**src/rtl/seg_regfile_sb_pkg.sv**
```systemverilog
// Shared definitions for the segment register file and its scoreboard.
// Default geometry and the architectural segment register numbering.
package seg_regfile_sb_pkg;

    localparam int DEF_WIDTH = 16;
    localparam int DEF_DEPTH = 8;
    localparam int DEF_NRD   = 2;

    // Indices 6 and 7 exist in the array but carry no segment meaning.
    typedef enum logic [2:0] {
        ES   = 3'd0,
        CS   = 3'd1,
        SS   = 3'd2,
        DS   = 3'd3,
        FS   = 3'd4,
        GS   = 3'd5,
        RSV6 = 3'd6,
        RSV7 = 3'd7
    } seg_idx_e;

endpackage

```
**src/rtl/seg_rf_entry.sv**
```systemverilog
// One segment register: data word plus its pending-load busy bit.
// The busy bit gives flush precedence over issue, and issue over write-back.
module seg_rf_entry
    import seg_regfile_sb_pkg::*;
#(
    parameter int WIDTH = DEF_WIDTH
) (
    input  logic             clk,
    input  logic             rst_n,
    input  logic             wr_hit,
    input  logic             iss_hit,
    input  logic             flush,
    input  logic [WIDTH-1:0] wr_data,
    output logic [WIDTH-1:0] data,
    output logic             busy
);

    logic busy_nxt;

    always_comb begin
        busy_nxt = busy;
        if (flush) begin
            busy_nxt = 1'b0;
        end else if (iss_hit) begin
            busy_nxt = 1'b1;
        end else if (wr_hit) begin
            busy_nxt = 1'b0;
        end
    end

    always_ff @(posedge clk) begin
        if (!rst_n) begin
            data <= '0;
            busy <= 1'b0;
        end else begin
            if (wr_hit) begin
                data <= wr_data;
            end
            busy <= busy_nxt;
        end
    end

endmodule

```
**src/rtl/seg_regfile_sb.sv**
```systemverilog
// Parametrised segment register file with per-register busy scoreboard,
// multi-port bypassed reads and read-side stall generation.
module seg_regfile_sb
    import seg_regfile_sb_pkg::*;
#(
    parameter  int WIDTH = DEF_WIDTH,
    parameter  int DEPTH = DEF_DEPTH,
    parameter  int NRD   = DEF_NRD,
    localparam int AW    = $clog2(DEPTH)
) (
    input  logic                 clk,
    input  logic                 rst_n,
    input  logic                 wr_en,
    input  logic [AW-1:0]        wr_reg,
    input  logic [WIDTH-1:0]     wr_data,
    input  logic                 iss_en,
    input  logic [AW-1:0]        iss_reg,
    input  logic                 flush,
    input  logic [NRD-1:0]       rd_vld,
    input  logic [NRD*AW-1:0]    rd_reg,
    output logic [NRD*WIDTH-1:0] rd_data,
    output logic [NRD-1:0]       rd_stall,
    output logic [DEPTH-1:0]     busy_vec,
    output logic                 iss_err
);

    logic [DEPTH-1:0] wr_hit;
    logic [DEPTH-1:0] iss_hit;
    logic [DEPTH-1:0] busy;
    logic [WIDTH-1:0] regs [DEPTH];
    logic             err_set;

    always_comb begin
        wr_hit  = '0;
        iss_hit = '0;
        for (int k = 0; k < DEPTH; k++) begin
            wr_hit[k]  = wr_en  && (wr_reg  == AW'(k));
            iss_hit[k] = iss_en && (iss_reg == AW'(k));
        end
    end

    for (genvar k = 0; k < DEPTH; k++) begin : g_entry
        seg_rf_entry #(
            .WIDTH(WIDTH)
        ) u_entry (
            .clk    (clk),
            .rst_n  (rst_n),
            .wr_hit (wr_hit[k]),
            .iss_hit(iss_hit[k]),
            .flush  (flush),
            .wr_data(wr_data),
            .data   (regs[k]),
            .busy   (busy[k])
        );
    end

    // A same-cycle write both forwards its data and releases the stall.
    for (genvar i = 0; i < NRD; i++) begin : g_rd
        logic [AW-1:0] idx;
        logic          byp;

        assign idx = rd_reg[i*AW +: AW];
        assign byp = wr_en && (wr_reg == idx);

        assign rd_data[i*WIDTH +: WIDTH] = byp ? wr_data : regs[idx];
        assign rd_stall[i] = rd_vld[i] && busy[idx] && !byp;
    end

    assign busy_vec = busy;

    // Re-issue to a busy register with no rescuing write is a sticky error.
    assign err_set = iss_en && busy[iss_reg] && !flush
                  && !(wr_en && (wr_reg == iss_reg));

    always_ff @(posedge clk) begin
        if (!rst_n) begin
            iss_err <= 1'b0;
        end else if (err_set) begin
            iss_err <= 1'b1;
        end
    end

endmodule
```
**config.mk**
```make
export PLATFORM = ihp-sg13g2
export DESIGN_NAME = seg_regfile_sb
export DESIGN_NICKNAME = d
export VERILOG_FILES = /design/src/rtl/seg_regfile_sb_pkg.sv /design/src/rtl/seg_rf_entry.sv /design/src/rtl/seg_regfile_sb.sv
export SDC_FILE = /design/constraint.sdc
export NUM_CORES = 1
export LEC_CHECK = 0
export ABC_AREA = 1
export BUFFER_PORTS_ARGS = -buffer_cell sg13g2_buf_2
export CAP_MARGIN = 15
export CORE_ASPECT_RATIO = 1.4
export CORE_MARGIN = 22
export CORE_UTILIZATION = 40
export DETAILED_ROUTE_END_ITERATION = 8
export PLACE_DENSITY = 0.69
export SETUP_SLACK_MARGIN = 0.4
export SYNTH_ARGS = -nofsm -noshare
export SYNTH_HDL_FRONTEND = slang
export SYNTH_SLANG_ARGS = --single-unit
export TNS_END_PERCENT = 1
```
**constraint.sdc**
```tcl
create_clock -name clk -period 0.95 [get_ports clk]
set_input_delay 0.1425 -clock clk [delete_from_list [all_inputs] [get_ports clk]]
set_output_delay 0.1425 -clock clk [all_outputs]
set_load 0.1 [all_outputs]
```
==> results of run 1 <==
[how the worst max path moves through the flow]
stage / end / slack [ns] / cells after the start
final: rd_data[20] / -0.36 / 10
after global routing: rd_data[10] / -0.45 / 7
after CTS: rd_data[12] / -0.38 / 7
after detailed placement: rd_data[16] / -0.49 / 10
after global placement: rd_data[1] / -0.29 / 9
after floorplan: rd_data[11] / -0.13 / 8
[metal layers]
layer   GRT usage, %  vias to the layer above  part of all wire [%]  routed length (microns)
Metal5             0                        -                  0.15                       69
Metal4        0.9257                       12                   8.8                     4021
Metal3         13.69                      587                    40                    18030
Metal2         26.27                     4527                    52                    23490
Metal1             -                     4748                     -                        -
[state kept, by name, summed over array words and instances, names as in the netlist]
signal / flops
g_entry.u_entry.busy: 8
iss_err: 1
g_entry.u_entry.data: 128
[cell usage in the layout (no fill, tap or decap), types with 3 or more instances in the layout]
cell,synthesis,routed
buf_4,48,15
o21ai_1,266,266
buf_16,2,100
nor2b_2,2,4
inv_1,143,123
dfrbpq_2,0,13
a21oi_2,0,21
nand3_1,106,106
a22oi_1,4,4
buf_8,30,103
inv_4,6,11
buf_2,28,76
dfrbpq_1,137,124
buf_1,26,66
xnor2_1,3,3
nor2_2,1,5
nand2_2,22,53
xor2_1,3,3
nand2_1,66,35
nor2_1,19,15
inv_2,2,25
a21oi_1,273,252
tiehi,1,137
[power by group]
part / internal [mW] / switching (mW)
clock network: 5.02 / 2.23
registers: 8.06 / 0.0805
logic: 1.52 / 1.89
[cell type report]
cell class | count | share of cell area [%]
inverters | 153 | 4.074
multi-input cells | 773 | 29.57
tie cells | 137 | 4.082
repair buffers | 313 | 28.25
clock buffers | 49 | 6.175
clock inverters | 9 | 0.2011
flip-flops and latches | 137 | 27.65
[metrics by stage]
step / util [%] / worst slack, ns / instances / power (mW)
2_1_floorplan: - / -0.1273 / 1334 / 9.921
3_3_place_gp: 50.42 / -0.2916 / 1507 / 11.26
3_5_place_dp: 50.43 / -0.4927 / 1508 / 11.31
4_1_cts: 58.81 / -0.3776 / 1569 / 18.74
5_1_grt: 59.69 / -0.4522 / 1571 / 19.31
6_report: 59.69 / -0.3598 / 1571 / 18.81
[critical path, stage by stage]
cell and delay (ns):
buf_2 0.11, buf_4 0.12, buf_4 0.14, buf_2 0.11, a21oi_1 0.06, o21ai_1 0.05, nand3_1 0.11, nand3_1 0.07
nand2_2 0.11, buf_16 0.12
[repair_timing]
action                                  CTS  global route
hold buffers                              1             1
endpoints found under the setup margin  179           176
hold endpoints to repair                  1             1
setup buffers                             2             1
gates cloned                              0             0
pin swaps                                56            67
resized for setup                       195            36
[cells by family after synthesis]
logic type / count (synthesis)
AO/OA/AOI/OAI: 543
buffers and inverters: 287
AND/OR/NAND/NOR: 224
flip-flops: 137
XOR/XNOR: 6
other: 1
==> impl_metrics.tcl, run 1 <==
set metrics [dict create \
    status "complete, but fails checks" \
    violations "fanout limit, setup timing" \
    rows 63 \
    n_antenna_cell 0 \
    grt_overflow 0 \
    ys_top_cells_by_area "dfrbpq_1, a21oi_1, o21ai_1, nand3_1, inv_1" \
    hold_class "in -> reg" \
    dieArea_sq_um 61360 \
    drive_gt1_share_pct 27.37 \
    synth_xor_area_share_pct 0.5274 \
    design_area_sq_um 24360 \
    clock_skew_ns 0.002241 \
    reg2reg_slack_ns 0.17 \
    multi_input_area_sq_um 7203 \
    initial_core_util_pct 40.47 \
    hold_viol 0 \
    place_congestion 0.5292 \
    whs_ns 0.02998 \
    clk_pin_slew_ns 0.03 \
    core_area_sq_um 40810 \
    fmax_mhz 763.5 \
    drcViolationCount 0 \
    ys.flop_type "dfrbpq_1" \
    syn_area_sq_um 16510 \
    nets 1599 \
    powerDensity_nw_per_um2 772.1 \
    clock_path_buffers 3 \
    post_dp_cell_area_sq_um 20580 \
    synth_top_area_share_pct 40.64 \
    die_w_microns 215.7 \
    cts_tree "built" \
    crit_type "in -> out" \
    fin_setup_tns_ns -10.64 \
    cts-root-buf "buf_8" \
    fillers 2042 \
    wl_microns 45620 \
    ir_drop_v 0.01367 \
    worst_pin_slew_ns 0.2996 \
    fin_crit_sh_pct 137.9 \
    yosys-top-cells-count "a21oi_1, o21ai_1, inv_1" \
    timing.final.ws_setup_ns -0.3598 \
    crit_path_end_kind "output pin" \
    leakagePower_nw 1291 \
    clkSinkCount 137 \
    dieHeight_microns 284.4 \
    worst-path-max-fanout 8 \
    ant_nets 0 \
    drv_cap 0 \
    drv_fanout 1 \
    synth-simple-area-share_pct 11.67 \
    relSlewSlack_pct 88.05 \
    reg2regPathDepth 6 \
    yosysMostFrequentCell "a21oi_1" \
    yosys_warnings 1 \
    synth_cell_type_count 26 \
    grt_use_total_pct 9.874 \
    cp-start-kind "input pin" \
    post_drt_wl_per_cell_microns 29.04 \
    vias 9874 \
    startpoint "rd_reg[5]" \
    hold_path.startpoint "wr_data[13]" \
    cts_made_buffers 49 \
    setup-violations-final 34 \
    slew_viol_final 0 \
    register_area_sq_um 6735 \
    clk_latency_ns 0.37 \
    critPathRequiredTime_ns 0.81 \
    grt_pass1_wl_microns 67900 \
    cp_data_arrival_time_ns 1.17 \
    period_minus_slack_ns 1.310 \
    yosys-mux-area-fraction_pct 0 \
    nWellTaps 0 \
    drtIter0Drc 796 \
    synth_area_leader_cell "dfrbpq_1" \
    io_pins 78 \
    firstDrtPassIters 5 \
    r2r-start "g_entry[2].u_entry.busy$_SDFFE_PP0P_" \
    r2r_end "iss_err$_SDFFE_PN0P_" \
    ys_ff_latch 137 \
    antenna_found_initial 0 \
    synth_comb_area_leader "compound AO/OA/AOI/OAI gates" \
    grt_max_degree 17 \
    min_to "g_entry[7].u_entry.data[13]$_SDFFE_PN0P_" \
    grt_pass1_vias 9323 \
    ys_seq_area_share_pct 40.64 \
    grt_setup_unrepaired "yes" \
    io_buffer_count 77 \
    dp_hpwl_microns 33930 \
    synth-compound-area-share_pct 29.87 \
    cts-htree-levels 5 \
    vias_per_cell 6.285 \
    syn_to_final_growth_pct 47.49 \
    hold_path_depth 3 \
    syn_inst 1198 \
    avgSynthCellArea_sq_um 13.79 \
]
No activity file was read; power rests on OpenSTA's default activity.
==> inputs of run 2 (changes only) <==
Settings changed: GPL_TIMING_DRIVEN set to 0, SLEW_MARGIN set to 20.
Clock period 0.95 ns to 1.5 ns, I/O delays scaled along.
==> run 2 against run 1 <==
Compared with the run above: the run still ends with fanout limit, setup timing unresolved; clock skew about the same; core utilization is 4.0 points lower; sequential power down 37%; via count is 8.8% higher; non-clock buffer count is 15 lower; largest power group unchanged; global-route usage up 2.9 points; wire length increased by 29%; setup slack gained 0.33 ns; sequential share of layout area is 2.0 points higher; power decreased by 37%; cell area decreased by 6.7%.
==> impl_metrics.tcl, run 2 (synthesis gave the netlist of run 1 again) <==
set metrics [dict create \
    status "complete, but fails checks" \
    violations "fanout limit, setup timing" \
    grt_max_degree 17 \
    grt_use_metal4_pct 4.363 \
    cts_hold_buf 0 \
    drive_gt1_share_pct 27.63 \
    cts-root-buf "buf_8" \
    reg2reg_slack_ns 0.73 \
    grt_pass1_wl_microns 83090 \
    drv_fanout 1 \
    fin_cells 1556 \
    fin_setup_tns_ns -0.06364 \
    setup-violations-final 4 \
    crit_path_end_kind "output pin" \
    clk_pin_slew_ns 0.02 \
    grt_pass1_vias 10040 \
    cts_tree "built" \
    powerDensity_nw_per_um2 521.1 \
    grt_setup_unrepaired "yes" \
    critPathRequiredTime_ns 1.27 \
    slew_viol_final 0 \
    post_dp_cell_area_sq_um 18860 \
    hold_path_depth 3 \
    cp_data_arrival_time_ns 1.30 \
    register_area_sq_um 6735 \
    ir_drop_v 0.01080 \
    dr_wl_metal3_microns 23040 \
    pwr-share-seq_pct 43.5 \
    final_cell_mix "o21ai_1, a21oi_1, tiehi" \
    timing.final.ws_setup_ns -0.02563 \
    io_buffer_count 52 \
    largest_reg_flops 128 \
    fmax_mhz 655.5 \
    dp_slack_ns -0.6751 \
    dieArea_sq_um 61360 \
    multi_input_area_sq_um 7221 \
    post_drt_wl_per_cell_microns 37.95 \
    vias 10740 \
    design_area_sq_um 22740 \
    rows 63 \
    cts-htree-levels 5 \
    io_pins 78 \
    min_to "g_entry[5].u_entry.data[7]$_SDFFE_PN0P_" \
    worst_pin_slew_ns 0.3358 \
    fillers 2215 \
    largest-register "g_entry.u_entry.data" \
    hold_class "in -> reg" \
    crit_type "in -> out" \
    whs_ns 0.06446 \
    p_sw_mw 2.792 \
    clkPwrFrac_pct 38.9 \
    place_congestion 0.5268 \
    drtIter0Drc 1255 \
    firstDrtPassIters 5 \
    p_int_mw 9.056 \
    period_minus_slack_ns 1.526 \
    initial_core_util_pct 40.47 \
    place_inst 1496 \
    grt_use_total_pct 12.82 \
    r2r-start "g_entry[4].u_entry.busy$_SDFFE_PP0P_" \
    r2r_end "iss_err$_SDFFE_PN0P_" \
    fin_crit_sh_pct 101.7 \
    dieHeight_microns 284.4 \
    vias_per_cell 6.903 \
    core_area_sq_um 40810 \
    drcViolationCount 0 \
    clock_skew_ns 0.002455 \
    hold_viol 0 \
    syn_to_final_growth_pct 37.68 \
    top_regs "g_entry.u_entry.data (128), g_entry.u_entry.busy (8), iss_err (1)" \
    clock_path_buffers 3 \
    wl_microns 59040 \
    grt_overflow 0 \
    dr_wl_metal4_microns 10880 \
    switching_share_pct 23.56 \
    ant_nets 0 \
    relSlewSlack_pct 86.61 \
    drv_cap 0 \
    die_w_microns 215.7 \
    cp-start-kind "input pin" \
    p_total_mw 11.85 \
    dp_hpwl_microns 46110 \
    nWellTaps 0 \
    n_antenna_cell 0 \
    antenna_found_initial 0 \
    clkSinkCount 137 \
    metal2_length_microns 24690 \
    reg2regPathDepth 6 \
    hold_path.startpoint "wr_data[7]" \
    cts_made_buffers 49 \
    top_usage_layer "Metal2" \
    gr-usage-metal3_pct 18.09 \
    leakagePower_nw 1342 \
    clk_latency_ns 0.38 \
    worst-path-max-fanout 8 \
    finalCoreUtilization_pct 55.72 \
    pwr-share-comb_pct 17.5 \
    nets 1584 \
    final_common_cell "o21ai_1" \
    use_metal2_pct 30.50 \
]
-- run 2: changes by cell type in the layout (fill, tap and decap cells not counted), moves of 20 or more --
cell / before / now
inv_1: 123 / 98
buf_4: 15 / 51
buf_2: 76 / 45
inv_2: 25 / 45
buf_16: 100 / 40
buf_8: 103 / 133
-- run 2: critical path, cell delays in order --
cell and delay (ns):
buf_2 0.07, buf_4 0.11, buf_8 0.10, buf_2 0.11, buf_4 0.14, nand3_1 0.22, nand3_1 0.14, nand2_2 0.07
buf_8 0.12
-- run 2: worst max path at each step --
stage / start / endpoint / slack [ns] / cells past startpoint
after detailed placement: rd_reg[2] / rd_data[5] / -0.68 / 12
after global routing: g_entry[3].u_entry.data[4]$_SDFFE_PN0P_ / rd_data[20] / -0.09 / 7
after floorplan: rd_reg[0] / rd_data[11] / 0.26 / 8
after CTS: g_entry[3].u_entry.data[8]$_SDFFE_PN0P_ / rd_data[24] / -0.02 / 7
final: rd_reg[4] / rd_data[24] / -0.03 / 9
after global placement: rd_reg[4] / rd_data[22] / -0.06 / 7
-- run 2: power by group through the flow --
stage | Clock (mW) | Combinational (mW) | Sequential [mW]
2_1_floorplan | 0 | 1.11 | 5.17
4_1_cts | 4.59 | 2.01 | 5.15
3_3_place_gp | 0 | 1.51 | 5.18
5_1_grt | 4.78 | 2.17 | 5.16
3_5_place_dp | 0 | 1.62 | 5.19
6_report | 4.61 | 2.08 | 5.16
-- run 2: layout make-up --
| cell class | instances | share of cell area [%] |
|---|---|---|
| Multi-Input combinational cell | 773 | 31.76 |
| Sequential cell | 137 | 29.62 |
| Timing Repair Buffer | 164 | 12.79 |
| Buffer | 134 | 9.911 |
| Clock buffer | 49 | 6.615 |
| Inverter | 153 | 4.716 |
| Tie cell | 137 | 4.373 |
| Clock inverter | 9 | 0.2154 |
-- run 2: what timing repair did --
item                       4_1_cts  5_1_grt
setup endpoints to repair       41       40
setup buffers                    0        2
pin swaps                       98       53
resized for setup              354       27
-- run 2: routing by layer --
metal / vias to the layer above / part of all wire, %
Metal1: 4714 / -
Metal2: 4931 / 42
Metal3: 1029 / 39
Metal4: 67 / 18
Metal5: - / 0.74
==> inputs of run 3 (changes only) <==
--- a/config.mk
+++ b/config.mk
@@ -15,4 +15,5 @@
 export GPL_TIMING_DRIVEN = 0
 export PLACE_DENSITY = 0.69
+export RECOVER_POWER = 50
 export SETUP_SLACK_MARGIN = 0.4
 export SLEW_MARGIN = 20
==> constraint.sdc (replaced) <==
create_clock -name clk -period 1.5 [get_ports clk]
set_input_delay 0.225 -clock clk [delete_from_list [all_inputs] [get_ports clk]]
set_output_delay 0.225 -clock clk [all_outputs]
set_load 0.005 [all_outputs]
==> run 3 against run 2 <==
Compared with the run above: critical endpoint is now rd_data[4]; largest power group unchanged; setup slack gained 0.0077 ns; clock skew hardly changed; power shrank 6.2%; the run still ends with fanout limit, setup timing unresolved; register-to-register slack lost 0.04 ns; core utilization shrank 4.4 points; cell area decreased by 7.9%; critical path depth rose by 2; sequential share of layout area grew 2.5 points.
==> impl_metrics.tcl, run 3 (synthesis gave the netlist of run 1 again) <==
set metrics [dict create \
    die_w_microns 215.7 \
    period_minus_slack_ns 1.518 \
    status "complete, but fails checks" \
    hold_viol 0 \
    drv_fanout 1 \
    worst_pin_slew_ns 0.3515 \
    fillers 2392 \
    drv_cap 0 \
    cp_data_arrival_time_ns 1.29 \
    cts-root-buf "buf_8" \
    fmax_mhz 658.8 \
    clock_path_buffers 3 \
    grt_max_degree 17 \
    setup-violations-final 1 \
    clock_skew_ns 0.002475 \
    largest-register "g_entry.u_entry.data" \
    grt_pass1_wl_microns 81220 \
    grt_overflow 0 \
    finalCoreUtilization_pct 51.31 \
    cp-start-kind "input pin" \
    nWellTaps 0 \
    vias_per_cell 6.787 \
    vias 10560 \
    place_congestion 0.5555 \
    clkPwrFrac_pct 41.4 \
    p_int_mw 8.787 \
    slew_viol_final 0 \
    pwr-share-comb_pct 12.2 \
    relSlewSlack_pct 85.98 \
    initial_core_util_pct 40.47 \
    cts_tree "built" \
    nets 1584 \
    grt_setup_unrepaired "yes" \
    worst-path-max-fanout 8 \
    cts_made_buffers 49 \
    ir_drop_v 0.01290 \
    leakagePower_nw 1382 \
    cts-htree-levels 5 \
    hold_class "in -> reg" \
    antenna_found_initial 0 \
    final_common_cell "o21ai_1" \
    clk_pin_slew_ns 0.03 \
    firstDrtPassIters 6 \
    clk_latency_ns 0.38 \
    powerDensity_nw_per_um2 530.8 \
    wl_microns 58010 \
    io_pins 78 \
    switching_share_pct 20.93 \
    core_area_sq_um 40810 \
    post_dp_cell_area_sq_um 18770 \
    grt_pass1_vias 9869 \
    final_cell_mix "o21ai_1, a21oi_1, tiehi" \
    critPathRequiredTime_ns 1.27 \
    largest_reg_flops 128 \
    syn_to_final_growth_pct 26.80 \
    design_area_sq_um 20940 \
    n_antenna_cell 0 \
    rows 63 \
    dp_hpwl_microns 46100 \
    crit_path_end_kind "output pin" \
    top_regs "g_entry.u_entry.data (128), g_entry.u_entry.busy (8), iss_err (1)" \
    ant_nets 0 \
    io_buffer_count 52 \
    timing.final.ws_setup_ns -0.01788 \
    violations "fanout limit, setup timing" \
    drcViolationCount 0 \
    dieArea_sq_um 61360 \
    post_drt_wl_per_cell_microns 37.28 \
    pwr-share-seq_pct 46.4 \
    p_sw_mw 2.326 \
    whs_ns 0.07172 \
    dieHeight_microns 284.4 \
    grt_use_total_pct 12.57 \
    clkSinkCount 137 \
    fin_crit_sh_pct 101.2 \
    drive_gt1_share_pct 21.14 \
    crit_type "in -> out" \
    drtIter0Drc 1202 \
]
## run 3: worst paths after layout
check,depth (start not counted),endpoint,slack (ns),startpoint
min reg2reg,2,g_entry[1].u_entry.data[15]$_SDFFE_PN0P_,0.29,g_entry[1].u_entry.data[15]$_SDFFE_PN0P_
max reg2reg,6,iss_err$_SDFFE_PN0P_,0.69,g_entry[2].u_entry.busy$_SDFFE_PP0P_
min,3,g_entry[5].u_entry.data[5]$_SDFFE_PN0P_,0.07,wr_data[5]
max,11,rd_data[4],-0.02,rd_reg[0]
## run 3: worst max-delay path, stage by stage
cell and delay (ns):
buf_8 0.06, buf_8 0.07, buf_4 0.12, buf_4 0.12, buf_4 0.13, a21oi_1 0.04, o21ai_1 0.05, nand3_1 0.19
nand3_1 0.09, nand2_2 0.08, buf_2 0.10
## run 3: power groups by stage
stage | registers, mW | logic, mW | clock network (mW)
global placement | 5.18 | 1.11 | 0
CTS | 5.15 | 1.30 | 4.59
floorplan | 5.17 | 0.706 | 0
finish | 5.15 | 1.36 | 4.60
detailed placement | 5.19 | 1.22 | 0
global route | 5.16 | 1.45 | 4.79
## run 3: area by class of cell
class / instances / area [sq um] / area share (%)
Clock inverter: 9 / 48.99 / 0.2339
Inverter: 153 / 983.4 / 4.696
Sequential cell: 137 / 6722 / 32.10
Timing Repair Buffer: 164 / 1950 / 9.315
Multi-Input combinational cell: 773 / 7025 / 33.55
Clock buffer: 49 / 1504 / 7.183
Tie cell: 137 / 994.3 / 4.748
Buffer: 134 / 1711 / 8.171
## run 3: timing repair
action	in CTS	in global routing
gates resized for setup	114	85
cloned	0	0
hold buffers	0	0
endpoints found under the setup margin	34	34
pin swaps	25	43
setup buffers	2	0
## run 3: stage by stage
step	TNS (ns)	instances	setup slack [ns]	total power [mW]
detailed placement	-14.03	1496	-0.5771	6.409
global route	-0.3065	1556	-0.04774	11.40
finish	-0.01788	1556	-0.01788	11.11
CTS	0	1556	0.02909	11.04
global placement	0	1386	0.005998	6.291
floorplan	0	1334	0.4621	5.876
## run 3: layer usage
metal / part of all wire [%] / track usage, % / wire length (microns)
Metal3: 40 / 18.05 / 23370
Metal4: 18 / 3.882 / 10570
Metal2: 41 / 29.81 / 23530
Metal5: 0.92 / 0.1041 / 534
